**src/rtl/seg7_scan_ctrl.sv**
```systemverilog
// seg7_scan_ctrl
//   Time-multiplexed scan controller for a NUM_DIGITS common-anode 7-segment
//   display. A packed BCD word is double-buffered (pending -> display at each
//   frame boundary) and digits are scanned one slot at a time. Each slot is
//   REFRESH_DIV cycles: BLANK_CYCLES with all anodes off, then the digit's
//   anode driven low for the rest of the slot.
//
//   Optional build macro: SEG7_LZ_SUPPRESS_EN
//     When defined, a digit k > 0 whose nibble and all higher nibbles are
//     zero keeps its anode off for the whole slot. Slot timing and digit_idx
//     progression are unaffected. Digit 0 is always shown.
//
// Ports
//   clk          system clock, rising edge
//   rst_n        asynchronous active-low reset
//   enable       1 = scanning, 0 = display dark (returns to IDLE)
//   load         1-cycle strobe, captures bcd_in into the pending buffer
//   bcd_in       packed BCD, digit 0 in bits [3:0]
//   bcd_out      nibble of the current digit (to bcd_to_7segment)
//   an_n         active-low anode enables, one-hot-low or all-high
//   digit_idx    index of the current digit
//   frame_start  1-cycle pulse when digit 0's slot begins
//   bcd_err      1 while the presented nibble is above 9

module seg7_scan_ctrl #(
    parameter int unsigned NUM_DIGITS   = 4,
    parameter int unsigned REFRESH_DIV  = 50000,
    parameter int unsigned BLANK_CYCLES = 16
) (
    input  logic                          clk,
    input  logic                          rst_n,
    input  logic                          enable,
    input  logic                          load,
    input  logic [4*NUM_DIGITS-1:0]       bcd_in,
    output logic [3:0]                    bcd_out,
    output logic [NUM_DIGITS-1:0]         an_n,
    output logic [$clog2(NUM_DIGITS)-1:0] digit_idx,
    output logic                          frame_start,
    output logic                          bcd_err
);

    localparam int unsigned IDX_W = $clog2(NUM_DIGITS);
    localparam int unsigned CNT_W = $clog2(REFRESH_DIV);
    localparam int unsigned BUF_W = 4 * NUM_DIGITS;

    localparam logic [CNT_W-1:0] BLANK_LAST = CNT_W'(BLANK_CYCLES - 1);
    localparam logic [CNT_W-1:0] SLOT_LAST  = CNT_W'(REFRESH_DIV - 1);
    localparam logic [IDX_W-1:0] IDX_LAST   = IDX_W'(NUM_DIGITS - 1);

    typedef enum logic [1:0] {
        IDLE  = 2'd0,
        BLANK = 2'd1,
        SHOW  = 2'd2
    } state_t;

    state_t                  state, state_n;
    logic [CNT_W-1:0]        cnt, cnt_n;
    logic [IDX_W-1:0]        idx_n;
    logic [NUM_DIGITS-1:0]   an_n_n;
    logic [3:0]              bcd_n;
    logic                    err_n;
    logic                    fs_n;
    logic [BUF_W-1:0]        disp_q, disp_n;
    logic [BUF_W-1:0]        pend_q, pend_n;
    logic                    pv_q, pv_n;
    logic                    boundary;
    logic                    slot_start;

    // Select nibble idx out of a packed BCD word.
    function automatic logic [3:0] nibble_at(input logic [BUF_W-1:0] word,
                                             input logic [IDX_W-1:0] idx);
        logic [3:0] nib;
        nib = '0;
        for (int unsigned i = 0; i < NUM_DIGITS; i++) begin
            if (idx == IDX_W'(i)) begin
                nib = word[4*i +: 4];
            end
        end
        return nib;
    endfunction

    // One-hot-low anode pattern for digit idx.
    function automatic logic [NUM_DIGITS-1:0] digit_mask(input logic [IDX_W-1:0] idx);
        logic [NUM_DIGITS-1:0] mask;
        mask = '1;
        for (int unsigned i = 0; i < NUM_DIGITS; i++) begin
            if (idx == IDX_W'(i)) begin
                mask[i] = 1'b0;
            end
        end
        return mask;
    endfunction

`ifdef SEG7_LZ_SUPPRESS_EN
    // Walks from the top digit down, tracking whether every digit seen so far
    // is zero; digit idx is dark when that still holds on reaching it.
    // The loop stops at 1, so digit 0 is never dark.
    function automatic logic lz_dark(input logic [BUF_W-1:0] word,
                                     input logic [IDX_W-1:0] idx);
        logic zero_above;
        logic dark;
        zero_above = 1'b1;
        dark       = 1'b0;
        for (int unsigned i = NUM_DIGITS - 1; i >= 1; i--) begin
            zero_above = zero_above && (word[4*i +: 4] == 4'd0);
            if (idx == IDX_W'(i)) begin
                dark = zero_above;
            end
        end
        return dark;
    endfunction
`endif

    always_comb begin
        state_n    = state;
        cnt_n      = cnt;
        idx_n      = digit_idx;
        an_n_n     = '1;
        bcd_n      = bcd_out;
        err_n      = bcd_err;
        fs_n       = 1'b0;
        disp_n     = disp_q;
        pend_n     = pend_q;
        pv_n       = pv_q;
        boundary   = 1'b0;
        slot_start = 1'b0;

        if (!enable) begin
            state_n = IDLE;
            cnt_n   = '0;
            idx_n   = '0;
        end else begin
            case (state)
                IDLE: begin
                    state_n    = BLANK;
                    cnt_n      = '0;
                    idx_n      = '0;
                    boundary   = 1'b1;
                    slot_start = 1'b1;
                end
                BLANK: begin
                    cnt_n = cnt + 1'b1;
                    if (cnt == BLANK_LAST) begin
                        state_n = SHOW;
`ifdef SEG7_LZ_SUPPRESS_EN
                        an_n_n  = lz_dark(disp_q, digit_idx) ? '1 : digit_mask(digit_idx);
`else
                        an_n_n  = digit_mask(digit_idx);
`endif
                    end
                end
                SHOW: begin
                    if (cnt == SLOT_LAST) begin
                        state_n    = BLANK;
                        cnt_n      = '0;
                        slot_start = 1'b1;
                        if (digit_idx == IDX_LAST) begin
                            idx_n    = '0;
                            boundary = 1'b1;
                        end else begin
                            idx_n = digit_idx + 1'b1;
                        end
                    end else begin
                        cnt_n  = cnt + 1'b1;
                        an_n_n = an_n;
                    end
                end
                default: begin
                    state_n = IDLE;
                    cnt_n   = '0;
                    idx_n   = '0;
                end
            endcase
        end

        // The boundary copy uses the pending value from before this cycle's
        // load, so a coincident load waits for the following frame.
        if (boundary) begin
            fs_n = 1'b1;
            if (pv_q) begin
                disp_n = pend_q;
                pv_n   = 1'b0;
            end
        end
        if (load) begin
            pend_n = bcd_in;
            pv_n   = 1'b1;
        end

        // bcd_out only moves at slot entry; the display buffer is frame-stable.
        if (slot_start) begin
            bcd_n = nibble_at(disp_n, idx_n);
            err_n = (bcd_n > 4'd9);
        end
    end

    always_ff @(posedge clk or negedge rst_n) begin
        if (!rst_n) begin
            state       <= IDLE;
            cnt         <= '0;
            digit_idx   <= '0;
            an_n        <= '1;
            bcd_out     <= '0;
            bcd_err     <= 1'b0;
            frame_start <= 1'b0;
            disp_q      <= '0;
            pend_q      <= '0;
            pv_q        <= 1'b0;
        end else begin
            state       <= state_n;
            cnt         <= cnt_n;
            digit_idx   <= idx_n;
            an_n        <= an_n_n;
            bcd_out     <= bcd_n;
            bcd_err     <= err_n;
            frame_start <= fs_n;
            disp_q      <= disp_n;
            pend_q      <= pend_n;
            pv_q        <= pv_n;
        end
    end

endmodule
```
**config.mk**
```make
export PLATFORM = ihp-sg13g2
export DESIGN_NAME = seg7_scan_ctrl
export DESIGN_NICKNAME = d
export VERILOG_FILES = /design/src/rtl/seg7_scan_ctrl.sv
export SDC_FILE = /design/constraint.sdc
export NUM_CORES = 1
export LEC_CHECK = 0
export ABC_AREA = 1
export BUFFER_PORTS_ARGS = -buffer_cell sg13g2_buf_2
export CAP_MARGIN = 0
export CORE_ASPECT_RATIO = 0.8
export CORE_MARGIN = 30
export CORE_UTILIZATION = 35
export DETAILED_ROUTE_END_ITERATION = 8
export PLACE_DENSITY_LB_ADDON = 0.25
export SYNTH_ARGS = -nofsm -noshare
export SYNTH_HDL_FRONTEND = slang
export SYNTH_SLANG_ARGS = --single-unit
```
**constraint.sdc**
```tcl
create_clock -name clk -period 4.6 [get_ports clk]
set_clock_uncertainty 0.15 [all_clocks]
set_input_delay 0.69 -clock clk [delete_from_list [all_inputs] [get_ports clk]]
set_output_delay 0.69 -clock clk [all_outputs]
set_load 0.1 [all_outputs]
```
==> impl_metrics.csv, run 1 <==
group,metric,value,unit
power_and_ir_drop,vdd.ir_drop.worst,0.00173,V
route,detail_route.wirelength.metal2,4320,um
outcome,status,"finished, violations left",
route,num_vias,2082,
route,final_antenna_net_count,0,
die,y_dimension_of_the_die,169,um
route,metal4_wire_length,5,um
finish,multiInputGateArea,0.00189,sq mm
route,routed_wirelength,8590,um
timing,postLayoutSetupSlackWorst,2.47,ns
clock_tree,tritoncts_clock_tree,"done",
critical_path,endpoint_kind_of_the_worst_setup_timing_path,"flip-flop",
critical_path,worst_path_dominant_cell_family,"simple AND/OR/NAND/NOR gates",
route,drt_pass1_iterations,3,
timing,tightest_pin_transition,0.450,ns
synthesis,synth_simple_gate_area_frac,0.274,
finish,fillerInstances,901,
critical_path,criticalPathCategory,"reg2reg",
timing,final_max_slew_viol_count,0,
placement,numPortBuffers,31,
synthesis,register_area_share_after_synthesis,0.591,
critical_path,cpMostUsedCell,"sg13g2_nand2_1",
power_and_ir_drop,fin_total_pwr,1470,uW
timing,setup_repair_after_global_routing_missed_its_margin,"no",
power_and_ir_drop,power.static_leakage,0.553,uW
critical_path,worst_ep_arrival_time,2.20,ns
route,route.detailed.wl_per_inst,23.5,um
critical_path,timing.critical_path.from_type,"flip-flop",
global_routing,grt.overflow.total,0,
route,routed-wl-metal3,4270,um
synthesis,count_of_distinct_cell_types_in_the_synthesized_netlist,22,
timing,finalWorstPathRequiredPeriod,2.13,ns
critical_path,critPathLaunch,"cnt[0]",
die,floorplan.rows,28,
job,count_of_maximum_capacitance_violations,0,
critical_path,r2r_start,"cnt[0]",
finish,drive_above_1_share,0.240,
global_routing,global_route_wire_length_before_repair,13800,um
synthesis,count_of_state_elements_after_synthesis,63,
critical_path,required,4.67,ns
finish,ff_latch_area,0.00309,sq mm
synthesis,cells_after_synthesis,304,
synthesis,syn_nets,324,
timing,achievable-frequency,0.469,GHz
global_routing,global_route.usage.total,0.0368,
route,drc_errors,0,
placement,gp_congestion,0.486,
route,via_per_inst,5.69,
timing,setup_violations,0,
synthesis,yosys_warning_count,1,
critical_path,crit_chain,"nand2_2, nor2b_2, nand2_2, nor2_2, nand2_2, nand2_2, nand4_1, buf_1, buf_1, o21ai_1, nand2_1, nand2_1, nor2_2, nand2_1, nand2_1, nand2_1",
die,die_area,0.0333,sq mm
synthesis,synth_xor_xnor_area_share,0,
clock_tree,post_cts_resize_count,0,
clock_tree,cts_post_setup_buffers_inserted,0,
finish,syn_to_final_growth,14.5,%
clock_tree,holdBufCountCts,0,
synthesis,netlist_area,0.00522,sq mm
die,core-area,0.0144,sq mm
finish,antenna-diode-count,0,
clock_tree,h-tree-depth,4,
critical_path,worstPathMaxFanout,8,
timing,timing_hold_violations_final,0,
critical_path,cpMaxStageDelayCell,"sg13g2_nand4_1",
synthesis,main_combinational_cell_family_by_area_after_synthesis,"simple AND/OR/NAND/NOR gates",
critical_path,worst-path-buf-inv,2,
global_routing,grt_start_max_net_pins,17,
clock_tree,cts_made_buffers,17,
die,floorplan.tapcells,0,
global_routing,antenna_found_initial,0,
placement,hpwlAfterDp,6790,um
outcome,violations,"fanout limit",
route,detail_route.iter0.violations,64,
synthesis,syn_area_per_cell,17.2,sq um
clock_tree,cts-root-to-sink-buffers,2,
timing,min_period_over_period,0.463,
clock_tree,clock-root-buffer,"sg13g2_buf_4",
hold_path,worstHoldStart,"cnt[0]",
power_and_ir_drop,power_density,245,mW/mm^2
route,top_layer,"Metal4",
placement,preCtsSetupSlack,2.23,ns
die,start_util,0.363,
clock_tree,cts.reportedPaths.clkPinSlew,0.03,ns
global_routing,first_global_vias,2243,
clock_tree,clk_latency,0.33,ns
hold_path,worstHoldPathType,"reg2reg",
synthesis,synth_compound_gate_area_share,0.0504,
timing,slew_headroom,0.821,
die,io_pins,32,
synthesis,muxShareOfSynthArea,0.0382,
finish,layout.nets,387,
clock_tree,clock-sinks,63,
die,die-width,197,um
timing,pins_over_their_fanout_limit,1,
critical_path,crit_path_largest_cell_delay,0.37,ns
timing,setup-tns-final,0,ns
-- path summary, 6_finish.rpt --
path	to	slack, ns	cells past startpoint
min	cnt[0]	0.13	1
min in group asynchronous	cnt[12]	0.42	1
max	bcd_err	2.47	16
max in group asynchronous	pend_q[7]	3.09	4
max reg2reg	bcd_err	2.47	16
min reg2reg	cnt[0]	0.13	1
-- routing by layer --
metal / global-route usage / up-vias
Metal4: 0 / 0
Metal1: - / 1156
Metal5: 0 / -
Metal2: 0.0813 / 924
Metal3: 0.0672 / 2
-- cell type report --
cell class | instances | share of cell area
Timing Repair Buffer | 51 | 0.0714
Clock buffer | 17 | 0.0656
Sequential cell | 63 | 0.517
Clock inverter | 1 | 0.000911
Multi-Input combinational cell | 202 | 0.316
Inverter | 32 | 0.0292
-- flip-flops by register name, summed over array words and instances (netlist names) --
register,flops
pend_q,16
disp_q,16
state,2
frame_start,1
digit_idx,2
bcd_out,4
cnt,16
pv_q,1
an_n,4
bcd_err,1
-- cell usage after synthesis, drive strengths merged --
| library cell | n | share of area |
|---|---|---|
| nand2b | 1 | 0.0017 |
| nand3 | 5 | 0.0087 |
| a21oi | 8 | 0.016 |
| nand4 | 8 | 0.017 |
| o21ai | 17 | 0.030 |
| buf | 7 | 0.013 |
| dfrbpq | 63 | 0.59 |
| nor3 | 17 | 0.030 |
| nor4 | 2 | 0.0063 |
| nor2b | 8 | 0.017 |
| nand2 | 86 | 0.14 |
| a21o | 2 | 0.0049 |
| inv | 32 | 0.033 |
| mux2 | 11 | 0.038 |
| nor2 | 37 | 0.054 |
-- cells by family (layout without fill, tap and decap cells) --
group,after synthesis,count (layout)
muxes,11,11
DFF,63,63
AOI/OAI and AO/OA,27,27
and+or+nand+nor,164,164
buffers and inverters,39,101
-- cells in the final DEF (no fill, tap or decap) --
cell type and count:
sg13g2_nor2b_1 3, sg13g2_o21ai_1 17, sg13g2_nor4_2 1, sg13g2_nand2_1 58, sg13g2_buf_2 31, sg13g2_a21oi_2 2
sg13g2_inv_1 33, sg13g2_nor2_2 4, sg13g2_nor3_1 17, sg13g2_nor2_1 33, sg13g2_nand2b_1 1, sg13g2_nand4_1 8
sg13g2_buf_4 1, sg13g2_a21oi_1 6, sg13g2_nand2_2 28, sg13g2_buf_1 20, sg13g2_nand3_1 5, sg13g2_nor4_1 1
sg13g2_a21o_1 2, sg13g2_mux2_1 11, sg13g2_buf_8 16, sg13g2_dfrbpq_1 63, sg13g2_nor2b_2 5
-- worst register-to-register path: cells and delay by family (launching register included) --
family	cells	stage delay, ns
buffers and inverters	2	0.42
flip-flops	1	0.20
AO/OA/AOI/OAI	1	0.13
AND/OR/NAND/NOR	13	1.12
-- metrics by stage --
stage               std cells  cell area [sq um]  hold WS (ns)  utilization
floorplan                 304               5220         0.108            -
global placement          348               5580         0.121        0.388
detailed placement        348               5580         0.122        0.388
CTS                       366               5970         0.132        0.416
global route              366               5970         0.154        0.416
finish                    366               5970         0.129        0.416
-- power by group --
| part | switching, uW | internal [uW] |
|---|---|---|
| combinational | 131 | 58.0 |
| sequential | 20.7 | 846 |
| clock | 147 | 262 |
(Power assumes the default switching activity.)
==> run 2, diff against run 1 <==
--- a/config.mk
+++ b/config.mk
@@ -5,7 +5,7 @@
 export SDC_FILE = /design/constraint.sdc
 export NUM_CORES = 1
 export LEC_CHECK = 0
-export ABC_AREA = 1
+export ABC_AREA = 0
 export BUFFER_PORTS_ARGS = -buffer_cell sg13g2_buf_2
 export CAP_MARGIN = 0
 export CORE_ASPECT_RATIO = 0.8
==> constraint.sdc (replaced) <==
create_clock -name clk -period 2.23 [get_ports clk]
set_clock_uncertainty 0.15 [all_clocks]
set_input_delay 0.3345 -clock clk [delete_from_list [all_inputs] [get_ports clk]]
set_output_delay 0.3345 -clock clk [all_outputs]
set_load 0.1 [all_outputs]
==> run 2 against run 1 <==
  * Register-to-register slack worse by 2.2 ns
  * Design area up 1.6%
  * Sequential share of layout area fell by 0.83 points
  * Combinational power grew 40%
  * Flip-flop and latch count unchanged
  * Final cell count decreased by 14%
  * The flow still finishes with violations (fanout limit)
  * Largest power group unchanged
  * Synthesized area is 2.5% higher
  * Total power grew 91%
  * Sequential power increased by 95%
  * First-iteration DRC count decreased by 13%
==> impl_metrics.csv, run 2 <==
group,metric,value,unit
outcome,status,"finished, violations left",
outcome,violations,"fanout limit",
synthesis,yosys.area.top_type_share,0.577,
synthesis,yosys_warning_count,1,
placement,gp_congestion,0.499,
placement,dp.cells,298,
die,start_util,0.354,
critical_path,worst-path-buf-inv,1,
critical_path,r2r_end,"bcd_err",
clock_tree,clock-root-buffer,"sg13g2_buf_4",
placement,hpwlAfterDp,6710,um
synthesis,leading_post_synthesis_cells_by_instance_count,"63 x sg13g2_dfrbpq_1, 28 x sg13g2_nor2_1, 25 x sg13g2_mux2_1",
clock_tree,cts.reportedPaths.clkPinSlew,0.03,ns
finish,antenna-diode-count,0,
die,core-area,0.0151,sq mm
synthesis,netlist_area,0.00535,sq mm
synthesis,syn_nets,276,
timing,achievable-frequency,0.512,GHz
global_routing,global_route_wire_length_before_repair,13700,um
critical_path,endpoint_kind_of_the_worst_setup_timing_path,"flip-flop",
route,drc_errors,0,
job,count_of_maximum_capacitance_violations,0,
timing,setup_repair_after_global_routing_missed_its_margin,"no",
power_and_ir_drop,power_density,462,mW/mm^2
critical_path,criticalPathCategory,"reg2reg",
power_and_ir_drop,vdd.ir_drop.worst,0.00788,V
clock_tree,cts_made_buffers,17,
route,drt_pass1_iterations,4,
die,die-width,198,um
finish,layout.nets,337,
route,final_antenna_net_count,0,
clock_tree,clock-sinks,63,
hold_path,worstHoldStart,"bcd_in[3]",
timing,slew_headroom,0.853,
critical_path,worst_ep_arrival_time,2.01,ns
clock_tree,post_cts_resize_count,0,
critical_path,crit_cells,8,
clock_tree,holdBufCountCts,0,
critical_path,worst_path_dominant_cell_family,"compound AO/OA/AOI/OAI gates",
critical_path,cpMostUsedCell,"sg13g2_o21ai_1",
critical_path,timing.critical_path.from_type,"flip-flop",
timing,tightest_pin_transition,0.370,ns
route,route.detailed.wl_per_inst,27.2,um
power_and_ir_drop,power.static_leakage,0.597,uW
synthesis,yosys.area.top_type,"sg13g2_dfrbpq_1",
synthesis,post_synth_main_area_contributors,"sg13g2_dfrbpq_1 58%, sg13g2_mux2_1 8.5%, sg13g2_nor2_1 3.8%, sg13g2_mux2_2 3.4%, sg13g2_o21ai_1 2.4%",
timing,timing_hold_violations_final,0,
global_routing,global_route.usage.total,0.0364,
finish,reg_top3,"cnt: 16 flops, disp_q: 16 flops, pend_q: 16 flops",
finish,layout.cells.most_common_list,"63 x sg13g2_dfrbpq_1, 32 x sg13g2_buf_2, 28 x sg13g2_nor2_1, 25 x sg13g2_mux2_1, 19 x sg13g2_inv_1",
die,io_pins,32,
synthesis,synthFlopType,"sg13g2_dfrbpq_1",
clock_tree,clk_latency,0.33,ns
global_routing,antenna_found_initial,0,
clock_tree,h-tree-depth,4,
critical_path,setup.reg_to_reg.worst_slack,0.28,ns
die,y_dimension_of_the_die,171,um
timing,final.hold.worst_slack,0.0221,ns
die,die_area,0.0338,sq mm
finish,stdcell_count,316,
critical_path,required,2.28,ns
global_routing,first_global_vias,2187,
global_routing,grt.overflow.total,0,
hold_path,worstHoldPathType,"in2reg",
timing,min_period_over_period,0.876,
timing,finalWorstPathRequiredPeriod,1.95,ns
critical_path,crit_path_largest_cell_delay,0.25,ns
die,floorplan.tapcells,0,
timing,pins_over_their_fanout_limit,1,
finish,layout_commonest_cell,"sg13g2_dfrbpq_1",
route,routed_wirelength,8600,um
route,via_per_inst,6.17,
synthesis,register_area_share_after_synthesis,0.577,
clock_tree,tritoncts_clock_tree,"done",
timing,final_max_slew_viol_count,0,
hold_path,hold_crit_depth,3,
route,num_vias,1951,
critical_path,cpMaxStageDelayCell,"sg13g2_a21o_1",
critical_path,r2r_start,"cnt[8]",
clock_tree,cts-root-to-sink-buffers,2,
die,floorplan.rows,29,
clock_tree,cts_post_setup_buffers_inserted,0,
synthesis,count_of_state_elements_after_synthesis,63,
timing,setup_violations,0,
hold_path,hold_end,"pend_q[3]",
placement,numPortBuffers,31,
finish,drive_above_1_share,0.212,
synthesis,count_of_distinct_cell_types_in_the_synthesized_netlist,33,
global_routing,grt_start_max_net_pins,17,
critical_path,reg2regPathDepth,8,
route,detail_route.iter0.violations,56,
critical_path,worstPathMaxFanout,7,
synthesis,synthMostInstantiatedCell,"sg13g2_dfrbpq_1",
critical_path,crit_chain,"nand4_1, nor4_2, a21o_1, buf_1, a22oi_1, a221oi_1, o21ai_1, o21ai_1",
synthesis,syn_area_per_cell,20.9,sq um
finish,syn_to_final_growth,13.5,%
timing,setup-tns-final,0,ns
synthesis,cells_after_synthesis,256,
## run 2: logic make-up after synthesis
family | count (synthesis) | synth area share
multiplexers | 37 | 0.140
AO/OA/AOI/OAI | 32 | 0.0630
XOR/XNOR | 14 | 0.0380
buffers and inverters | 27 | 0.0410
flip-flops | 63 | 0.577
AND/OR/NAND/NOR | 83 | 0.142
## run 2: through the flow
stage          setup WS [ns]  area, sq um  power (uW)   util
5_1_grt                0.150         6070        2890  0.402
3_5_place_dp           0.179         5680        1970  0.376
6_report               0.276         6070        2810  0.402
4_1_cts                0.289         6070        2830  0.402
2_1_floorplan          0.204         5350        1900      -
3_3_place_gp           0.234         5680        1970  0.376
## run 2: layout make-up
cell class	instances	area, sq um
clock buffer	17	392
clock inverter	1	5.44
fill	932	9030
inverter	18	98.0
multi-input combinational	166	2050
sequential	63	3090
timing repair buffer	51	445
## run 2: power by group
part / internal (uW) / total (uW) / switching [uW]
Sequential: 1660 / 1690 / 32.2
Combinational: 108 / 264 / 156
Clock: 540 / 849 / 308
## run 2: worst max-delay path by stage
stage,slack [ns],startpoint,to
after CTS,0.29,cnt[8],bcd_err
after global routing,0.15,cnt[8],bcd_err
final,0.28,cnt[8],bcd_err
after detailed placement,0.18,enable,bcd_err
after global placement,0.23,enable,bcd_err
after floorplan,0.20,digit_idx[1],bcd_out[0]
## run 2: per-layer routing
| layer | part of all wire | routed length (um) | vias to the layer above | track usage |
|---|---|---|---|---|
| Metal1 | - | - | 1068 | - |
| Metal2 | 0.51 | 4390 | 866 | 0.0846 |
| Metal3 | 0.48 | 4140 | 17 | 0.0632 |
| Metal4 | 0.0086 | 74 | 0 | 0 |
| Metal5 | 0 | 0 | - | 0 |
## run 2: worst min-delay path, stage by stage
cell and delay (ns):
sg13g2_buf_2 0.06, sg13g2_nand2_1 0.04, sg13g2_o21ai_1 0.04
==> run 3, diff against run 2 <==
--- a/config.mk
+++ b/config.mk
@@ -12,6 +12,7 @@
 export CORE_MARGIN = 30
 export CORE_UTILIZATION = 35
 export DETAILED_ROUTE_END_ITERATION = 8
+export GPL_TIMING_DRIVEN = 0
 export PLACE_DENSITY_LB_ADDON = 0.25
 export SYNTH_ARGS = -nofsm -noshare
 export SYNTH_HDL_FRONTEND = slang
==> constraint.sdc (replaced) <==
create_clock -name clk -period 2.23 [get_ports clk]
set_clock_uncertainty 0.15 [all_clocks]
set_input_delay 0.3345 -clock clk [delete_from_list [all_inputs] [get_ports clk]]
set_output_delay 0.3345 -clock clk [all_outputs]
set_load 0.05 [all_outputs]
==> run 3 against run 2 <==
  * Flip-flop and latch count is the same
  * Final cell count up 3.5%
  * Register-to-register slack worse by 0.07 ns
  * Utilization grew 0.94 points
  * The flow still finishes with violations (fanout limit)
  * Worst hold slack better by 0.0038 ns
==> impl_metrics.csv, run 3 (same netlist as run 2, synthesis figures left out) <==
group,metric,value,unit
outcome,status,"finished, violations left",
outcome,violations,"fanout limit",
route,final_antenna_net_count,0,
global_routing,first_global_vias,2176,
global_routing,grt_start_max_net_pins,17,
finish,reg_top3,"cnt: 16 flops, disp_q: 16 flops, pend_q: 16 flops",
clock_tree,holdBufCountCts,0,
power_and_ir_drop,clock_power_share,0.306,
clock_tree,cts-root-to-sink-buffers,2,
placement,dpl-instance-area,0.00576,sq mm
timing,setup_violations,0,
die,y_dimension_of_the_die,171,um
hold_path,hold_crit_depth,3,
timing,tightest_pin_transition,0.394,ns
route,detail_route.wirelength.metal2,4690,um
hold_path,hold_end,"pend_q[3]",
job,count_of_maximum_capacitance_violations,0,
route,route.detailed.wl_per_inst,27.8,um
clock_tree,cts_made_buffers,17,
timing,finalWorstPathRequiredPeriod,2.03,ns
die,die-width,198,um
finish,layout.cells.most_common_list,"63 x sg13g2_dfrbpq_1, 35 x sg13g2_buf_2, 28 x sg13g2_nor2_1, 25 x sg13g2_mux2_1, 20 x sg13g2_buf_1",
finish,drive_above_1_share,0.235,
route,drc_errors,0,
route,drt_pass1_iterations,4,
global_routing,global_route.usage.total,0.0387,
finish,finish.instance_area,0.00621,sq mm
global_routing,global_route_wire_length_before_repair,14400,um
timing,slew_headroom,0.843,
placement,dp.cells,305,
timing,setup_repair_after_global_routing_missed_its_margin,"no",
route,metal4_wire_length,44,um
power_and_ir_drop,vdd.ir_drop.worst,0.00538,V
critical_path,worst_ep_arrival_time,2.08,ns
critical_path,r2r_start,"digit_idx[1]",
die,core-area,0.0151,sq mm
die,die_area,0.0338,sq mm
die,io_pins,32,
power_and_ir_drop,combinationalPowerShare,0.083,
critical_path,timing.critical_path.from_type,"flip-flop",
clock_tree,clock-root-buffer,"sg13g2_buf_4",
placement,numPortBuffers,30,
global_routing,grt.overflow.total,0,
placement,gp_congestion,0.497,
route,detail_route.iter0.violations,106,
placement,hpwlAfterDp,6880,um
hold_path,worstHoldStart,"bcd_in[3]",
timing,min_period_over_period,0.910,
finish,stdcell_count,327,
power_and_ir_drop,power.static_leakage,0.590,uW
finish,syn_to_final_growth,16.1,%
finish,layout.core_utilization,0.412,
power_and_ir_drop,power_density,445,mW/mm^2
clock_tree,tritoncts_clock_tree,"done",
critical_path,criticalPathCategory,"reg2reg",
power_and_ir_drop,seq_power_share,0.611,
timing,achievable-frequency,0.493,GHz
route,num_vias,2001,
critical_path,required,2.29,ns
global_routing,antenna_found_initial,0,
route,via_per_inst,6.12,
hold_path,worstHoldPathType,"in2reg",
critical_path,reg2regPathDepth,13,
timing,final.hold.worst_slack,0.0259,ns
finish,antenna-diode-count,0,
power_and_ir_drop,power.share.switching,0.163,
critical_path,worstPathMaxFanout,8,
route,routed-wl-metal3,4360,um
clock_tree,clock-sinks,63,
timing,final_max_slew_viol_count,0,
finish,layout_commonest_cell,"sg13g2_dfrbpq_1",
die,start_util,0.354,
clock_tree,h-tree-depth,4,
power_and_ir_drop,switchingPower,449,uW
critical_path,setup.reg_to_reg.worst_slack,0.20,ns
critical_path,endpoint_kind_of_the_worst_setup_timing_path,"flip-flop",
timing,timing_hold_violations_final,0,
die,floorplan.rows,29,
finish,layout.nets,348,
clock_tree,cts.reportedPaths.clkPinSlew,0.03,ns
timing,pins_over_their_fanout_limit,1,
die,floorplan.tapcells,0,
critical_path,critPathLaunch,"digit_idx[1]",
route,routed_wirelength,9100,um
power_and_ir_drop,internal_power,2310,uW
critical_path,r2r_end,"bcd_err",
clock_tree,clk_latency,0.33,ns
run 3: cell count changes in the layout (fill, tap and decap cells not counted), sizes merged:
cell	before	now
buf	68	79
run 3: timing repair:
| action | 4_1_cts | 5_1_grt |
|---|---|---|
| gates resized for setup | 3 | 3 |
| pin swaps | 1 | 0 |
| setup endpoints to repair | 3 | 2 |
| setup buffers | 1 | 3 |
run 3: stage by stage:
stage	setup slack, ns	TNS [ns]	total power (uW)
floorplan	0.407	0	1850
global placement	0.176	0	1930
detailed placement	-0.313	-0.804	1940
CTS	0.0512	0	2790
global route	0.0510	0	2860
finish	0.202	0	2760
run 3: final cells by class:
| cell class | instances | area [sq um] |
|---|---|---|
| fill | 922 | 8890 |
| sequential | 63 | 3090 |
| multi-input combinational | 166 | 2050 |
| timing repair buffer | 53 | 461 |
| clock buffer | 17 | 392 |
| buffer | 9 | 122 |
| inverter | 18 | 98.0 |
| clock inverter | 1 | 5.44 |
run 3: how the worst max path moves through the flow:
stage | endpoint | slack [ns] | cells after the start
after floorplan | bcd_out[0] | 0.41 | 9
after global placement | bcd_err | 0.18 | 10
after detailed placement | bcd_err | -0.31 | 12
after CTS | bcd_err | 0.05 | 13
after global routing | bcd_err | 0.05 | 13
final | bcd_err | 0.20 | 13
run 3: routing by layer:
metal / vias up / part of all wire / global-route usage
Metal5: - / 0.00088 / 0
Metal4: 3 / 0.0048 / 0
Metal3: 20 / 0.48 / 0.0670
Metal2: 890 / 0.52 / 0.0900
Metal1: 1088 / - / -
run 3: power by group through the flow:
stage / Clock [uW] / Combinational (uW) / Sequential (uW)
6_report: 845 / 229 / 1690
5_1_grt: 914 / 252 / 1700
4_1_cts: 867 / 234 / 1690
3_5_place_dp: 0 / 232 / 1700
3_3_place_gp: 0 / 224 / 1700
2_1_floorplan: 0 / 117 / 1740
run 3: critical path, cell delays in order, from the launching register on:
cell	delay (ns)
sg13g2_dfrbpq_1	0.18
sg13g2_buf_4	0.09
sg13g2_buf_2	0.13
sg13g2_nand2_2	0.11
sg13g2_nor4_2	0.13
sg13g2_a21o_1	0.16
sg13g2_buf_8	0.08
sg13g2_buf_4	0.12
sg13g2_buf_8	0.09
sg13g2_buf_2	0.12
sg13g2_a22oi_1	0.11
sg13g2_a221oi_1	0.19
sg13g2_o21ai_1	0.12
sg13g2_o21ai_1	0.10
